--- src/rtl/decode_ctrl_stage.sv ---
// Decode/control stage between fetch and execute: turns RV32I/M/A words into the
// execute control bundle, held behind a valid/ready register with MDU stall timing.
module decode_ctrl_stage #(
    parameter bit          ENABLE_M = 1'b1,
    parameter bit          ENABLE_A = 1'b1,
    parameter int unsigned MUL_LAT  = 2,
    parameter int unsigned DIV_LAT  = 8
) (
    input  logic        clk,
    input  logic        rst_n,
    input  logic        flush,
    input  logic        if_valid,
    output logic        if_ready,
    input  logic [31:0] if_instr,
    output logic        id_valid,
    input  logic        id_ready,
    output logic [31:0] id_instr,
    output logic [1:0]  alu_op,
    output logic [1:0]  alu_src_a,
    output logic [1:0]  alu_src_b,
    output logic [5:0]  branch,
    output logic        reg_write,
    output logic        mem_to_reg,
    output logic        mem_read,
    output logic        mem_write,
    output logic        jal,
    output logic        jalr,
    output logic        dmem_addr_sel,
    output logic        amo,
    output logic [4:0]  amo_op,
    output logic        illegal,
    output logic        mdu_start,
    output logic        mdu_abort
);

    localparam logic [6:0] OPC_R      = 7'b0110011;
    localparam logic [6:0] OPC_I      = 7'b0010011;
    localparam logic [6:0] OPC_LOAD   = 7'b0000011;
    localparam logic [6:0] OPC_STORE  = 7'b0100011;
    localparam logic [6:0] OPC_JAL    = 7'b1101111;
    localparam logic [6:0] OPC_JALR   = 7'b1100111;
    localparam logic [6:0] OPC_LUI    = 7'b0110111;
    localparam logic [6:0] OPC_AUIPC  = 7'b0010111;
    localparam logic [6:0] OPC_BRANCH = 7'b1100011;
    localparam logic [6:0] OPC_AMO    = 7'b0101111;
    localparam logic [6:0] OPC_BUBBLE = 7'b0000000;
    localparam logic [3:0] MUL_LAT_C  = 4'(MUL_LAT);
    localparam logic [3:0] DIV_LAT_C  = 4'(DIV_LAT);

    typedef struct packed {
        logic [1:0] alu_op;
        logic [1:0] alu_src_a;
        logic [1:0] alu_src_b;
        logic [5:0] branch;
        logic       reg_write;
        logic       mem_to_reg;
        logic       mem_read;
        logic       mem_write;
        logic       jal;
        logic       jalr;
        logic       dmem_addr_sel;
        logic       amo;
        logic [4:0] amo_op;
        logic       illegal;
    } ctrl_t;

    typedef enum logic [1:0] {
        ST_EMPTY    = 2'd0,
        ST_FULL     = 2'd1,
        ST_MDU_WAIT = 2'd2
    } state_t;

    logic [6:0]  opcode_s;
    logic [2:0]  funct3_s;
    logic [6:0]  funct7_s;
    ctrl_t       dec_raw_s;
    ctrl_t       dec_s;
    logic        bad_s;
    logic        is_mdu_raw_s;
    logic        is_mdu_s;
    logic [3:0]  lat_raw_s;
    logic [3:0]  lat_s;
    logic        if_ready_s;
    logic        accept_s;

    state_t      state_d, state_q;
    logic [3:0]  cnt_d, cnt_q;
    ctrl_t       ctrl_d, ctrl_q;
    logic [31:0] instr_d, instr_q;
    logic        valid_d, valid_q;
    logic        start_d, start_q;
    logic        abort_d, abort_q;

    assign opcode_s = if_instr[6:0];
    assign funct3_s = if_instr[14:12];
    assign funct7_s = if_instr[31:25];

    // Raw opcode decode; bad_s marks encodings the configuration cannot execute
    always_comb begin
        dec_raw_s               = '0;
        dec_raw_s.dmem_addr_sel = 1'b1;
        bad_s                   = 1'b0;
        is_mdu_raw_s            = 1'b0;
        lat_raw_s               = 4'd0;
        case (opcode_s)
            OPC_R: begin
                dec_raw_s.reg_write = 1'b1;
                if (funct7_s == 7'b0000001) begin
                    if (ENABLE_M) begin
                        dec_raw_s.alu_op = 2'b11;
                        is_mdu_raw_s     = 1'b1;
                        lat_raw_s        = funct3_s[2] ? DIV_LAT_C : MUL_LAT_C;
                    end else begin
                        bad_s = 1'b1;
                    end
                end else begin
                    dec_raw_s.alu_op = 2'b10;
                end
            end
            OPC_I: begin
                dec_raw_s.alu_src_b = 2'b01;
                dec_raw_s.alu_op    = 2'b10;
                dec_raw_s.reg_write = 1'b1;
            end
            OPC_LOAD: begin
                dec_raw_s.alu_src_b  = 2'b01;
                dec_raw_s.reg_write  = 1'b1;
                dec_raw_s.mem_to_reg = 1'b1;
                dec_raw_s.mem_read   = 1'b1;
            end
            OPC_STORE: begin
                dec_raw_s.alu_src_b = 2'b01;
                dec_raw_s.mem_write = 1'b1;
            end
            OPC_JAL: begin
                dec_raw_s.alu_src_a = 2'b01;
                dec_raw_s.alu_src_b = 2'b10;
                dec_raw_s.reg_write = 1'b1;
                dec_raw_s.jal       = 1'b1;
            end
            OPC_JALR: begin
                dec_raw_s.alu_src_a = 2'b01;
                dec_raw_s.alu_src_b = 2'b10;
                dec_raw_s.reg_write = 1'b1;
                dec_raw_s.jalr      = 1'b1;
            end
            OPC_LUI: begin
                dec_raw_s.alu_src_a = 2'b10;
                dec_raw_s.alu_src_b = 2'b01;
                dec_raw_s.reg_write = 1'b1;
            end
            OPC_AUIPC: begin
                dec_raw_s.alu_src_a = 2'b01;
                dec_raw_s.alu_src_b = 2'b01;
                dec_raw_s.reg_write = 1'b1;
            end
            OPC_BRANCH: begin
                dec_raw_s.alu_op = 2'b01;
                case (funct3_s)
                    3'b000:  dec_raw_s.branch = 6'b000001;
                    3'b001:  dec_raw_s.branch = 6'b000010;
                    3'b100:  dec_raw_s.branch = 6'b000100;
                    3'b101:  dec_raw_s.branch = 6'b001000;
                    3'b110:  dec_raw_s.branch = 6'b010000;
                    3'b111:  dec_raw_s.branch = 6'b100000;
                    default: bad_s = 1'b1;
                endcase
            end
            OPC_AMO: begin
                if (ENABLE_A) begin
                    dec_raw_s.alu_src_b  = 2'b11;
                    dec_raw_s.reg_write  = 1'b1;
                    dec_raw_s.mem_to_reg = 1'b1;
                    dec_raw_s.amo        = 1'b1;
                    dec_raw_s.amo_op     = funct7_s[6:2];
                    dec_raw_s.mem_read   = 1'b1;
                    // LR only reads; SC and read-modify-write AMOs also write
                    if (funct7_s[6:2] == 5'b00010) begin
                        dec_raw_s.mem_write = 1'b0;
                    end else begin
                        dec_raw_s.mem_write = 1'b1;
                    end
                end else begin
                    bad_s = 1'b1;
                end
            end
            OPC_BUBBLE: begin
                dec_raw_s = '0;
            end
            default: begin
                bad_s = 1'b1;
            end
        endcase
    end

    // Illegal encodings carry only the illegal flag so nothing downstream has side effects
    always_comb begin
        if (bad_s) begin
            dec_s               = '0;
            dec_s.illegal       = 1'b1;
            dec_s.dmem_addr_sel = 1'b1;
            is_mdu_s            = 1'b0;
            lat_s               = 4'd0;
        end else begin
            dec_s    = dec_raw_s;
            is_mdu_s = is_mdu_raw_s;
            lat_s    = lat_raw_s;
        end
    end

    assign if_ready_s = rst_n & ~flush & (state_q != ST_MDU_WAIT) &
                        ((state_q == ST_EMPTY) | id_ready);
    assign accept_s   = if_valid & if_ready_s;

    // Pipeline-register next state: flush first, then accept, then drain/count
    always_comb begin
        state_d = state_q;
        cnt_d   = cnt_q;
        ctrl_d  = ctrl_q;
        instr_d = instr_q;
        start_d = 1'b0;
        abort_d = 1'b0;
        if (flush) begin
            state_d = ST_EMPTY;
            cnt_d   = 4'd0;
            abort_d = (state_q == ST_MDU_WAIT);
        end else if (accept_s) begin
            ctrl_d  = dec_s;
            instr_d = if_instr;
            if (is_mdu_s) begin
                start_d = 1'b1;
                cnt_d   = lat_s;
                state_d = (lat_s == 4'd0) ? ST_FULL : ST_MDU_WAIT;
            end else begin
                cnt_d   = 4'd0;
                state_d = ST_FULL;
            end
        end else begin
            case (state_q)
                ST_EMPTY: begin
                    state_d = ST_EMPTY;
                end
                ST_FULL: begin
                    state_d = id_ready ? ST_EMPTY : ST_FULL;
                end
                ST_MDU_WAIT: begin
                    cnt_d   = cnt_q - 4'd1;
                    state_d = (cnt_q <= 4'd1) ? ST_FULL : ST_MDU_WAIT;
                end
                default: begin
                    state_d = ST_EMPTY;
                    cnt_d   = 4'd0;
                end
            endcase
        end
        valid_d = (state_d == ST_FULL);
    end

    // State, bundle and pulse registers
    always_ff @(posedge clk or negedge rst_n) begin
        if (!rst_n) begin
            state_q <= ST_EMPTY;
            cnt_q   <= 4'd0;
            ctrl_q  <= '0;
            instr_q <= 32'd0;
            valid_q <= 1'b0;
            start_q <= 1'b0;
            abort_q <= 1'b0;
        end else begin
            state_q <= state_d;
            cnt_q   <= cnt_d;
            ctrl_q  <= ctrl_d;
            instr_q <= instr_d;
            valid_q <= valid_d;
            start_q <= start_d;
            abort_q <= abort_d;
        end
    end

    assign if_ready      = if_ready_s;
    assign id_valid      = valid_q;
    assign id_instr      = instr_q;
    assign alu_op        = ctrl_q.alu_op;
    assign alu_src_a     = ctrl_q.alu_src_a;
    assign alu_src_b     = ctrl_q.alu_src_b;
    assign branch        = ctrl_q.branch;
    assign reg_write     = ctrl_q.reg_write;
    assign mem_to_reg    = ctrl_q.mem_to_reg;
    assign mem_read      = ctrl_q.mem_read;
    assign mem_write     = ctrl_q.mem_write;
    assign jal           = ctrl_q.jal;
    assign jalr          = ctrl_q.jalr;
    assign dmem_addr_sel = ctrl_q.dmem_addr_sel;
    assign amo           = ctrl_q.amo;
    assign amo_op        = ctrl_q.amo_op;
    assign illegal       = ctrl_q.illegal;
    assign mdu_start     = start_q;
    assign mdu_abort     = abort_q;

endmodule
--- config.mk ---
export PLATFORM = asap7
export DESIGN_NAME = decode_ctrl_stage
export DESIGN_NICKNAME = d
export VERILOG_FILES = /design/src/rtl/decode_ctrl_stage.sv
export SDC_FILE = /design/constraint.sdc
export NUM_CORES = 1
export LEC_CHECK = 0
export BUFFER_PORTS_ARGS = -buffer_cell BUFx3_ASAP7_75t_R
export CELL_PAD_IN_SITES_DETAIL_PLACEMENT = 1
export CELL_PAD_IN_SITES_GLOBAL_PLACEMENT = 2
export CORE_MARGIN = 2
export CORE_UTILIZATION = 34
export CORNER = TC
export DETAILED_ROUTE_END_ITERATION = 10
export GPL_TIMING_DRIVEN = 0
export PLACE_DENSITY_LB_ADDON = 0.15
export SETUP_SLACK_MARGIN = 5.0
export SLEW_MARGIN = 10
export SYNTH_ARGS = -nofsm -noshare
export SYNTH_HDL_FRONTEND = slang
export SYNTH_SLANG_ARGS = --single-unit
--- constraint.sdc ---
# times in ps, capacitances in fF
create_clock -name clk -period 350 [get_ports clk]
set_clock_uncertainty 5 [all_clocks]
set_input_delay 70 -clock clk [delete_from_list [all_inputs] [get_ports clk]]
set_output_delay 70 -clock clk [all_outputs]
set_load 2 [all_outputs]
==> results_dict.tcl, run 1 <==
set metrics [dict create \
    ys.flop_type "DFFASRHQNx1" \
    yosysTopAreaCell "DFFASRHQNx1" \
    area_delta_synth_final_pct 33.66 \
    wire_per_inst_um 2.071 \
    clk_latency_ps 63 \
    cp-end-kind "output port" \
    fin_tns_setup_ps -3.929 \
    finalSetupViolations 1 \
    maxCapViolations 0 \
    ys_warn_count 1 \
    worst_hold_path_type "in2async" \
    dieArea_um2 244.7 \
    cp_max_fo 67 \
    postCtsSetupBuffers 0 \
    seq_area_frac_synth_pct 53.46 \
    vdd_drop_max_v 0.002830 \
    rsz0062_at_grt "no" \
    fp.dieH_um 15.64 \
    worst_pin_slew_ps 221.2 \
    syn_avg_cell_area_um2 0.1397 \
    fin_cells 588 \
    cts_buffers 9 \
    netlist.area_leader.share_pct 53.46 \
    vias_per_cell 5.935 \
    synthTopCellsByArea "DFFASRHQNx1, AO21x1, AND2x2, INVx1, OA21x2" \
    critPathArrivalTime_ps 279 \
    antenna_cells 0 \
    synth_seq_cells 65 \
    synth.most_common_cell "INVx1" \
    fin_ws_ps -3.929 \
    fin_hold_ws_ps 8.566 \
    relSlewSlack_pct 30.89 \
    p_total_w 0.0005323 \
    cts_tree "built" \
    leakagePower_nw 47.35 \
    initial_core_util_pct 35.17 \
    rows 42 \
    post-route-min-period_ps 353.9 \
    ios 99 \
    core-area_um2 131.0 \
    final_layout_size_suffix_gt1_share_pct 37.30 \
    timing.fmax_mhz 2825 \
    grt_overflow_total 0 \
    hold_viol_final 0 \
    io_buffers 94 \
    dr.pass1.iters 4 \
    place.gp.congestion 0.5311 \
    grt_max_degree 68 \
    worstSetupStartpointType "input pin" \
    syn_inst 330 \
    fp.dieW_um 15.64 \
    nets 536 \
    synthesis.area_um2 46.09 \
    cts_sinks 65 \
    drc 0 \
    setup.worst_path.class "in2out" \
    outcome "finished with violations" \
    place_hpwl_um 942.4 \
    largest_reg_flops 32 \
    htreeDepth 3 \
    wirelength_mm 1.218 \
    power_density_nw_per_um2 8641 \
    grt_pass1_vias 3427 \
    drt_iter0_markers 83 \
    drv_slew 0 \
    layout_worst_path_cycle_share_pct 101.1 \
    path_clk_slew_ps 21 \
    clockBufferDepth 2 \
    synth_commonest_cells "INVx1, DFFASRHQNx1, AO21x1, AND2x2, AND3x1" \
    cp_data_required_time_ps 275 \
    synth_cell_types 30 \
    cts-root-buf "BUFx4" \
    violations "setup timing" \
    hold_buffers 0 \
    antenna_left 0 \
    placed_cells 572 \
    grt_pass1_wl_mm 1.883 \
    grtUsageTotal_pct 6.233 \
    vias 3490 \
    synthArstFlopShare_pct 100.0 \
]
==> routing by layer <==
metal	track usage (%)	vias up	share of wire (%)	wire length, um
M1	-	1346	-	-
M2	12.56	1908	39	477
M3	11.44	164	45	547
M4	3.372	72	8.8	107
M5	3.483	0	7.1	86
M6	0	0	0	0
M7	0	-	0	0
==> what timing repair did <==
item | in CTS | in global routing
gates resized for setup | 0 | 1
setup endpoints to repair | 0 | 1
endpoints found under the hold margin | 0 | 0
==> kinds of logic after synthesis <==
| group | count (synthesis) | share of synthesized area (%) |
|---|---|---|
| buffers and inverters | 93 | 10.31 |
| AOI/OAI and AO/OA | 79 | 17.46 |
| DFF | 65 | 53.46 |
| and+or+nand+nor | 92 | 18.66 |
| other | 1 | 0.09491 |
==> worst paths after layout <==
check,slack [ps],to,start,cells after the start
setup reg to reg,36,id_instr[20],id_valid,6
hold / removal,9,mdu_start,rst_n,1
min in group clk,14,cnt_q[1],if_instr[14],2
hold reg to reg,52,branch[1],branch[1],1
max in group asynchronous,257,branch[1],rst_n,1
setup / recovery,-4,if_ready,rst_n,4
==> placed cells by master, fill, tap and decap left out, types with 2 or more instances in the layout <==
cell type | Yosys | layout
OA21x2 | 10 | 10
NOR2x1 | 5 | 5
AO22x1 | 5 | 5
BUFx8 | 0 | 2
INVx2 | 2 | 2
AOI21x1 | 2 | 2
BUFx2 | 10 | 12
OR4x1 | 7 | 7
AO21x1 | 40 | 40
OR3x1 | 7 | 7
BUFx3 | 6 | 99
OR5x1 | 4 | 4
AND2x2 | 38 | 38
OAI21x1 | 6 | 6
NAND3x1 | 2 | 2
INVx1 | 74 | 74
AO32x1 | 8 | 8
OR2x2 | 3 | 3
AND5x1 | 2 | 2
TIEHIx1 | 1 | 65
NAND2x1 | 5 | 5
AOI22x1 | 2 | 2
OA211x2 | 4 | 4
AND3x1 | 11 | 11
BUFx4 | 0 | 10
AND4x1 | 6 | 6
DFFASRHQNx1 | 65 | 65
BUFx10 | 0 | 3
==> metrics by stage <==
stage	instance area (um^2)	utilization, %	setup WS [ps]
floorplan	48.89	-	74.09
global placement	59.56	45.45	-27.61
detailed placement	59.56	45.45	-31.71
CTS	61.59	47.00	17.72
global route	61.60	47.01	9.083
finish	61.60	47.01	-3.929
==> critical path, stage by stage <==
cell	delay [ps]
BUFx4	46
AND2x2	65
AND2x2	24
BUFx3	19
==> power breakdown <==
part	total, W	internal [W]	switching, W
Clock	0.000183	0.000106	0.0000766
Sequential	0.000203	0.000194	0.00000932
Combinational	0.000146	0.0000716	0.0000745
==> area by class of cell <==
| type | count | area, um^2 |
|---|---|---|
| Buffer | 17 | 1.400 |
| Clock buffer | 16 | 2.027 |
| Fill cell | 913 | 69.44 |
| Inverter | 76 | 3.353 |
| Multi-Input combinational cell | 171 | 16.65 |
| Sequential cell | 65 | 24.64 |
| Tap cell | 84 | 2.449 |
| Tie cell | 65 | 2.843 |
| Timing Repair Buffer | 94 | 8.238 |
Power figures use the tool's default switching activity.
==> run 2, diff against run 1 <==
--- a/config.mk
+++ b/config.mk
@@ -9,7 +9,7 @@
 export CELL_PAD_IN_SITES_DETAIL_PLACEMENT = 1
 export CELL_PAD_IN_SITES_GLOBAL_PLACEMENT = 2
 export CORE_MARGIN = 2
-export CORE_UTILIZATION = 34
+export CORE_UTILIZATION = 31
 export CORNER = TC
 export DETAILED_ROUTE_END_ITERATION = 10
 export GPL_TIMING_DRIVEN = 0
==> constraint.sdc (replaced) <==
# times in ps, capacitances in fF
create_clock -name clk -period 320 [get_ports clk]
set_clock_uncertainty 5 [all_clocks]
set_input_delay 64 -clock clk [delete_from_list [all_inputs] [get_ports clk]]
set_output_delay 64 -clock clk [all_outputs]
set_load 2 [all_outputs]
==> results_dict.tcl, run 2 (synthesized netlist as in run 1, its figures left out) <==
set metrics [dict create \
    outcome "finished clean" \
    r2r-start "id_valid" \
    rr_endpoint "id_instr[20]" \
    largest_reg_flops 32 \
    vias 3509 \
    rows 44 \
    vias_per_cell 5.907 \
    fin_tns_setup_ps 0 \
    cts-root-buf "BUFx4" \
    post-route-min-period_ps 307.5 \
    design_area_um2 62.02 \
    seqPwrFrac_pct 37.8 \
    area_delta_synth_final_pct 34.58 \
    relSlewSlack_pct 47.69 \
    place.gp.congestion 0.5360 \
    intPower_w 0.0004115 \
    leakagePower_nw 48.02 \
    cp-endpoint "if_ready" \
    critPathArrivalTime_ps 239 \
    most-common-layout-cells "BUFx3, INVx1, DFFASRHQNx1, TIEHIx1, AO21x1" \
    drt_iter0_markers 95 \
    pwr-share-comb_pct 27.5 \
    io_buffers 94 \
    utilization_pct 43.16 \
    setup.worst_path.class "reg2out" \
    final_layout_size_suffix_gt1_share_pct 37.75 \
    layout_commonest_cell "BUFx3" \
    cp_max_fo 4 \
    ios 99 \
    power_density_nw_per_um2 9465 \
    core-area_um2 143.7 \
    antenna_left 0 \
    worst_pin_slew_ps 167.4 \
    htreeDepth 3 \
    wire_per_inst_um 2.103 \
    wirelength_mm 1.249 \
    cp-end-kind "output port" \
    fin_hold_ws_ps 9.456 \
    clockBufferDepth 2 \
    clock_power_share_pct 34.7 \
    drv_slew 0 \
    grt_overflow_total 0 \
    r2r_slack_ps 26 \
    grt_max_degree 68 \
    path_clk_slew_ps 20 \
    antenna_cells 0 \
    hold_viol_final 0 \
    fp.dieW_um 16.19 \
    p_total_w 0.0005871 \
    finalSetupViolations 0 \
    crit_path_start "id_valid" \
    worst_hold_path_type "in2reg" \
    nets 539 \
    place_hpwl_um 956.7 \
    cp_data_required_time_ps 251 \
    fillers 949 \
    fp.dieH_um 16.19 \
    dr.pass1.iters 4 \
    cts_sinks 65 \
    cts_tree "built" \
    dieArea_um2 262.2 \
    grt_pass1_wl_mm 1.904 \
    grt_pass1_vias 3411 \
    grtUsageTotal_pct 5.857 \
    drc 0 \
    switchingPower_w 0.0001755 \
    cts_buffers 9 \
    timing.fmax_mhz 3252 \
    vdd_drop_max_v 0.001703 \
    layout_worst_path_cycle_share_pct 96.10 \
    placed_cell_area_um2 59.68 \
    rsz0062_at_grt "yes" \
    maxCapViolations 0 \
    switching_share_pct 29.90 \
    initial_core_util_pct 32.07 \
    reg2reg_depth 6 \
    worstSetupStartpointType "flop" \
    clk_latency_ps 63 \
]
[run 2: final cells by class]
cell class	instances	area (um^2)	share of cell area, %
plain buffers	17	1.400	2.257
clock buffers	15	2.056	3.315
inverters	76	3.353	5.407
multi-input cells	171	16.66	26.87
flip-flops and latches	65	24.64	39.73
well taps	88	2.566	4.137
tie cells	65	2.843	4.584
repair buffers	97	8.500	13.70
[run 2: per-layer routing]
metal	track usage, %	wire, um	vias up
M1	-	-	1351
M2	11.52	484	1927
M3	11.07	565	164
M4	3.071	111	67
M5	3.215	87	0
M6	0	0	0
M7	0	0	-
[run 2: worst min path at each step]
stage	from	endpoint	slack, ps	cells past startpoint
3_3_place_gp	branch[0]	branch[0]	51	1
4_1_cts	if_instr[14]	cnt_q[1]	7	2
3_5_place_dp	branch[1]	branch[1]	52	1
2_1_floorplan	rst_n	alu_op[0]	38	0
5_1_grt	if_instr[14]	cnt_q[1]	5	2
6_report	if_instr[14]	cnt_q[1]	9	2
[run 2: power groups by stage]
stage / sequential (W) / clock, W / combinational [W]
4_1_cts: 0.000222 / 0.000209 / 0.000165
3_3_place_gp: 0.000227 / 0 / 0.000162
6_report: 0.000222 / 0.000204 / 0.000161
5_1_grt: 0.000223 / 0.000217 / 0.000172
3_5_place_dp: 0.000227 / 0 / 0.000163
2_1_floorplan: 0.000226 / 0 / 0.0000891
[run 2: worst max-delay path, cell delays in order, from the launching register on]
cell,delay [ps]
DFFASRHQNx1,73
AND2x2,31
AO21x2,31
AND2x2,22
BUFx3,19
[run 2: timing repair]
action,CTS,global route
pin swaps,0,1
setup endpoints to repair,1,1
setup buffers,3,0
hold buffers,0,0
gates resized for setup,1,1
[run 2: through the flow]
stage,setup WS (ps),std cells
finish,12.50,594
global route,3.207,594
CTS,5.032,594
detailed placement,-55.76,576
global placement,-53.38,576
floorplan,44.09,394
